**config.mk**
```make
export PLATFORM = ihp-sg13g2
export DESIGN_NAME = pwm_multi_ch
export DESIGN_NICKNAME = d
export VERILOG_FILES = /design/src/rtl/pwm_pkg.sv /design/src/rtl/pwm_channel.sv /design/src/rtl/pwm_multi_ch.sv
export SDC_FILE = /design/constraint.sdc
export NUM_CORES = 1
export LEC_CHECK = 0
export CORE_AREA = 24 24 151 154
export DETAILED_ROUTE_END_ITERATION = 12
export DIE_AREA = 0 0 175 178
export DONT_BUFFER_PORTS = 1
export HOLD_SLACK_MARGIN = 0.1
export PLACE_DENSITY = 0.67
export SLEW_MARGIN = 20
export SYNTH_ARGS = -nofsm -noshare
export SYNTH_HDL_FRONTEND = slang
export SYNTH_HIERARCHICAL = 1
export SYNTH_SLANG_ARGS = --single-unit
```
**constraint.sdc**
```tcl
create_clock -name clk -period 1.6 [get_ports clk]
set_input_delay 0.24 -clock clk [delete_from_list [all_inputs] [get_ports clk]]
set_output_delay 0.24 -clock clk [all_outputs]
set_load 0.02 [all_outputs]
```
**src/rtl/pwm_pkg.sv**
```systemverilog
// Shared definitions for the multi-channel PWM generator: default sizing,
// the duty value type and the duty clamp helper.
package pwm_pkg;

  localparam int PWM_DEF_PERIOD = 100;
  localparam int PWM_DEF_CH     = 4;
  localparam int PWM_DEF_DUTY_W = 7;
  localparam int PWM_DEF_CH_W   = 2;

  typedef logic [PWM_DEF_DUTY_W-1:0] duty_t;

  // Limit a requested duty to the period length; anything larger means "always on".
  function automatic logic [15:0] duty_clamp(input logic [15:0] d, input logic [15:0] period);
    return (d > period) ? period : d;
  endfunction

endpackage

```
**src/rtl/pwm_channel.sv**
```systemverilog
// One PWM compare channel: a shadow register takes writes at any time, the
// active register only changes on the commit strobe, and the output bit is
// registered from the active duty and the channel phase.
module pwm_channel
  import pwm_pkg::*;
#(
  parameter int DUTY_W = PWM_DEF_DUTY_W
) (
  input  logic              clk,
  input  logic              sys_rst,
  input  logic              en,
  input  logic              commit,
  input  logic              wr_en,
  input  logic [DUTY_W-1:0] wr_data,
  input  logic [DUTY_W-1:0] phase,
  output logic              pwm_out
);

  logic [DUTY_W-1:0] shadow;
  logic [DUTY_W-1:0] active;
  logic [DUTY_W-1:0] shadow_next;

  // A write landing in the commit cycle goes straight into the active duty.
  always_comb begin
    shadow_next = shadow;
    if (wr_en) shadow_next = wr_data;
  end

  // Shadow/active duty registers and the registered compare output.
  always_ff @(posedge clk) begin
    if (sys_rst) begin
      shadow  <= '0;
      active  <= '0;
      pwm_out <= 1'b0;
    end else begin
      shadow <= shadow_next;
      if (commit) active <= shadow_next;
      pwm_out <= en & (phase < active);
    end
  end

endmodule

```
**src/rtl/pwm_multi_ch.sv**
```systemverilog
// Multi-channel PWM generator. One shared period counter feeds CH compare
// channels; duty values are double-buffered and committed at the period
// boundary so outputs never glitch.
// Build option: define PWM_PHASE_STAGGER_EN to spread channel phases evenly
// across the period, with each channel committing at its own boundary.
module pwm_multi_ch
  import pwm_pkg::*;
#(
  parameter int CH     = PWM_DEF_CH,
  parameter int PERIOD = PWM_DEF_PERIOD,
  parameter int DUTY_W = PWM_DEF_DUTY_W,
  parameter int CH_W   = PWM_DEF_CH_W
) (
  input  logic              clk,
  input  logic              sys_rst,
  input  logic              en,
  input  logic              duty_wr_en,
  input  logic [CH_W-1:0]   duty_wr_ch,
  input  logic [DUTY_W-1:0] duty_wr_data,
  output logic [CH-1:0]     pwm_out,
  output logic              period_start
);

  localparam logic [DUTY_W-1:0] CNT_LAST = DUTY_W'(PERIOD - 1);

  logic [DUTY_W-1:0] cnt;
  logic [DUTY_W-1:0] wr_data_c;

  assign wr_data_c = DUTY_W'(duty_clamp(16'(duty_wr_data), 16'(PERIOD)));

  // Shared period counter: parked at 0 while disabled, wraps at PERIOD-1.
  always_ff @(posedge clk) begin
    if (sys_rst) begin
      cnt <= '0;
    end else if (!en) begin
      cnt <= '0;
    end else if (cnt == CNT_LAST) begin
      cnt <= '0;
    end else begin
      cnt <= cnt + 1'b1;
    end
  end

  // Period marker, registered so it lines up with the first output cycle of the period.
  always_ff @(posedge clk) begin
    if (sys_rst) period_start <= 1'b0;
    else         period_start <= en & (cnt == '0);
  end

  for (genvar i = 0; i < CH; i++) begin : g_ch
    logic              wr_hit;
    logic              commit;
    logic [DUTY_W-1:0] phase;

    // Out-of-range channel indices never match any channel and are dropped.
    assign wr_hit = duty_wr_en && (duty_wr_ch == CH_W'(i));

`ifdef PWM_PHASE_STAGGER_EN
    localparam int PH_OFF = i * (PERIOD / CH);
    logic [DUTY_W:0] phase_sum;
    assign phase_sum = {1'b0, cnt} + (DUTY_W+1)'(PERIOD - PH_OFF);
    assign phase = (phase_sum >= (DUTY_W+1)'(PERIOD))
                 ? DUTY_W'(phase_sum - (DUTY_W+1)'(PERIOD))
                 : phase_sum[DUTY_W-1:0];
`else
    assign phase = cnt;
`endif

    // Disabled channels track their shadow continuously so re-enable starts fresh.
    assign commit = !en || (phase == CNT_LAST);

    pwm_channel #(
      .DUTY_W (DUTY_W)
    ) u_channel (
      .clk     (clk),
      .sys_rst (sys_rst),
      .en      (en),
      .commit  (commit),
      .wr_en   (wr_hit),
      .wr_data (wr_data_c),
      .phase   (phase),
      .pwm_out (pwm_out[i])
    );
  end

endmodule

```
==> results.py <==
metrics = {
    "floorplan": {
        "start_util": 0.400,
        "die_h_um": 178,
        "die_area_um2": 31200,
        "rows": 33,
        "boundaryPins": 18,
        "tap_cells": 0,
        "core_area_um2": 15800,
        "die_w_um": 175,
    },
    "power": {
        "vdd_drop_max_mv": 4.56,
        "p_leak_nw": 552,
        "p_switching_uw": 617,
        "swShare": 0.161,
        "power_density_nw_per_um2": 515,
        "pwr-share-comb": 0.052,
        "clock_power_share": 0.329,
        "p_int_mw": 3.23,
        "seq_power_share": 0.619,
        "finalPower_mw": 3.84,
    },
    "sta": {
        "max_freq_mhz": 707,
        "fin_tns_setup_ps": 0,
        "relSlewSlack": 0.860,
        "worstMarginPinSlew_ps": 352,
        "setup_violations": 0,
        "rsz0062_at_grt": "false",
        "skew_ps": 3.42,
        "fin_crit_sh": 0.884,
        "slew_violations": 0,
        "finalHoldViolCount": 0,
        "drv_fanout": 1,
        "period_needed_ps": 1410,
    },
    "cells_and_area": {
        "drive_gt1_frac": 0.0638,
        "fill_cells": 938,
        "area_delta_synth_final_pct": 17.9,
        "multi_input_area_um2": 2770,
        "fin_area_um2": 7460,
        "nets": 489,
        "utilization": 0.472,
        "diodes": 0,
        "seq_area_um2": 3330,
        "instances_no_fill": 486,
    },
    "synth": {
        "synth_compound_area_frac": 0.0743,
        "synth_area_leaders": "dfrbpq_1 (53%), mux2_1 (8.0%), nor2b_1 (7.9%)",
        "synth_mux_area_frac": 0.0803,
        "ys_seq_area_frac": 0.527,
        "yosysUniqueCellTypes": 26,
        "synth_xor_area_frac": 0.00688,
        "avgSynthCellArea_um2": 17.1,
        "yosys_warnings": 7,
        "synth-main-ff-cell": "dfrbpq_1",
        "synth_area_um2": 6320,
        "synth_common_cells": "dfrbpq_1 (68), nor2b_1 (55), nor2_1 (42)",
        "synth_comb_area_leader": "simple AND/OR/NAND/NOR gates",
        "postSynthCellCount": 369,
        "synthSimpleGateAreaFrac": 0.276,
        "ys_ff_latch": 68,
        "synth_top_area_share": 0.527,
        "synth_top_cell_by_area": "dfrbpq_1",
        "yosys.cell_count.top_type": "dfrbpq_1",
    },
    "worst_setup_path": {
        "setup.worst_path.start": "cnt[2]",
        "cp-end-kind": "register",
        "critPathLaunchType": "register",
        "ff2ff_setup_slack_ps": 190,
        "critical_path_required_ps": 1810,
        "r2r-end": "g_ch[0].u_channel/active[0]",
        "crit_fanout": 8,
        "crit_arrival_ps": 1630,
        "rr_worst_depth": 8,
        "worstReg2RegStart": "cnt[2]",
        "crit_path_end": "g_ch[0].u_channel/active[0]",
        "cpMaxStageDelayCell": "dfrbpq_1",
        "crit_type": "register to register",
        "critPathMaxStageDelay_ps": 220,
        "path_cells": "nor3_1 > nand2_1 > o21ai_1 > buf_2 > buf_1 > nor2b_1 > a21oi_1 > nor2_1",
    },
    "detailed_routing": {
        "wl_metal3_um": 5080,
        "highest_layer": "Metal4",
        "drc": 0,
        "drt-wirelength-per-cell_um": 22.8,
        "ant_nets": 0,
        "via_per_inst": 5.64,
        "dr.pass1.iters": 4,
        "wl_um": 11100,
        "drt-initial-drc-count": 122,
        "vias": 2740,
        "dr_wl_metal4_um": 233,
        "metal2_length_um": 5780,
    },
    "clock_tree": {
        "cts_buffers": 17,
        "htree_levels": 4,
        "path_clk_slew_ps": 30,
        "clk_path_buf_depth": 2,
        "clkSinkCount": 68,
        "cts_resized": 0,
        "insertion_delay_ps": 340,
        "cts_hold_buf": 2,
        "root_buffer": "buf_4",
        "cts_setup_buffers": 0,
        "cts_tree": "built",
    },
    "placement": {
        "port_buffers": 0,
        "place_congestion": 0.501,
        "dp_cells": 442,
        "hpwl_um": 7830,
        "place_area_um2": 6860,
    },
    "global_routing": {
        "overflow": 0,
        "grt_max_degree": 62,
        "grt_use_total": 0.0484,
        "antenna_found_initial": 0,
        "grt_pass1_wl_um": 16900,
        "grt_pass1_vias": 2689,
    },
    "flow_run": {
        "maxCapViolCount": 0,
    },
    "min_path": {
        "hp-class": "input port to register",
        "worstHoldStart": "sys_rst",
    },
    "run_status": {
        "violations": "fanout limit",
        "status": "complete, but fails checks",
    },
}
[placed cells by master, fill, tap and decap left out, types with 11 or more instances in the layout]
master and instances:
nand2b_1 17, tiehi 68, mux2_1 28, nand4_1 11, buf_1 32, nor2_1 42, a21oi_1 33, nand2b_2 12
nor4_1 12, buf_8 16, nor2b_1 55, inv_1 31, dfrbpq_1 68
[metal layers]
| layer | GRT usage | vias to the layer above |
|---|---|---|
| Metal1 | - | 1464 |
| Metal2 | 0.116 | 1223 |
| Metal3 | 0.0809 | 53 |
| Metal4 | 0.000435 | 0 |
| Metal5 | 0 | - |
[critical path: cells and delay by family, from the launching register on]
kind            cells  cell delay (ps)
flops               1              220
simple gates        4              430
compound gates      2              300
buf+inv             2              340
[stage by stage]
stage	hold WS [ps]	setup slack [ps]
after global routing	108	32.2
after CTS	112	12.2
after detailed placement	296	213
final	127	186
after floorplan	296	57.2
after global placement	298	235
[cells by family (layout without fill, tap and decap cells)]
logic type / count (synthesis) / after routing
AND/OR/NAND/NOR: 185 / 185
flip-flops: 68 / 68
AO/OA/AOI/OAI: 49 / 49
buffers and inverters: 31 / 85
multiplexers: 28 / 28
other: 5 / 68
XOR/XNOR: 3 / 3
[sequential cells by signal (all words and copies together), names as in the netlist]
register                cells
period_start                1
g_ch.u_channel/shadow      28
g_ch.u_channel/active      28
g_ch.u_channel/pwm_out      4
cnt                         7
[area by class of cell]
cell class	instances	area share
clock buffer	17	0.0525
clock inverter	12	0.00876
inverter	19	0.0139
multi-input combinational	265	0.371
tie	68	0.0662
timing repair buffer	37	0.0411
sequential	68	0.447
[power groups by stage]
| stage | sequential, mW | combinational, mW | clock, mW |
|---|---|---|---|
| final | 2.38 | 0.200 | 1.27 |
| after global routing | 2.38 | 0.222 | 1.38 |
| after CTS | 2.38 | 0.188 | 1.29 |
| after detailed placement | 2.40 | 0.168 | 0 |
| after global placement | 2.40 | 0.166 | 0 |
| after floorplan | 2.40 | 0.143 | 0 |
[how the worst min path moves through the flow]
stage,slack [ps],depth (start not counted),to
after global routing,110,2,cnt[3]
final,130,2,cnt[3]
after CTS,110,2,g_ch[3].u_channel/shadow[6]
after global placement,300,1,cnt[0]
after floorplan,300,2,g_ch[0].u_channel/pwm_out
after detailed placement,300,1,cnt[0]
(Power assumes the default switching activity.)
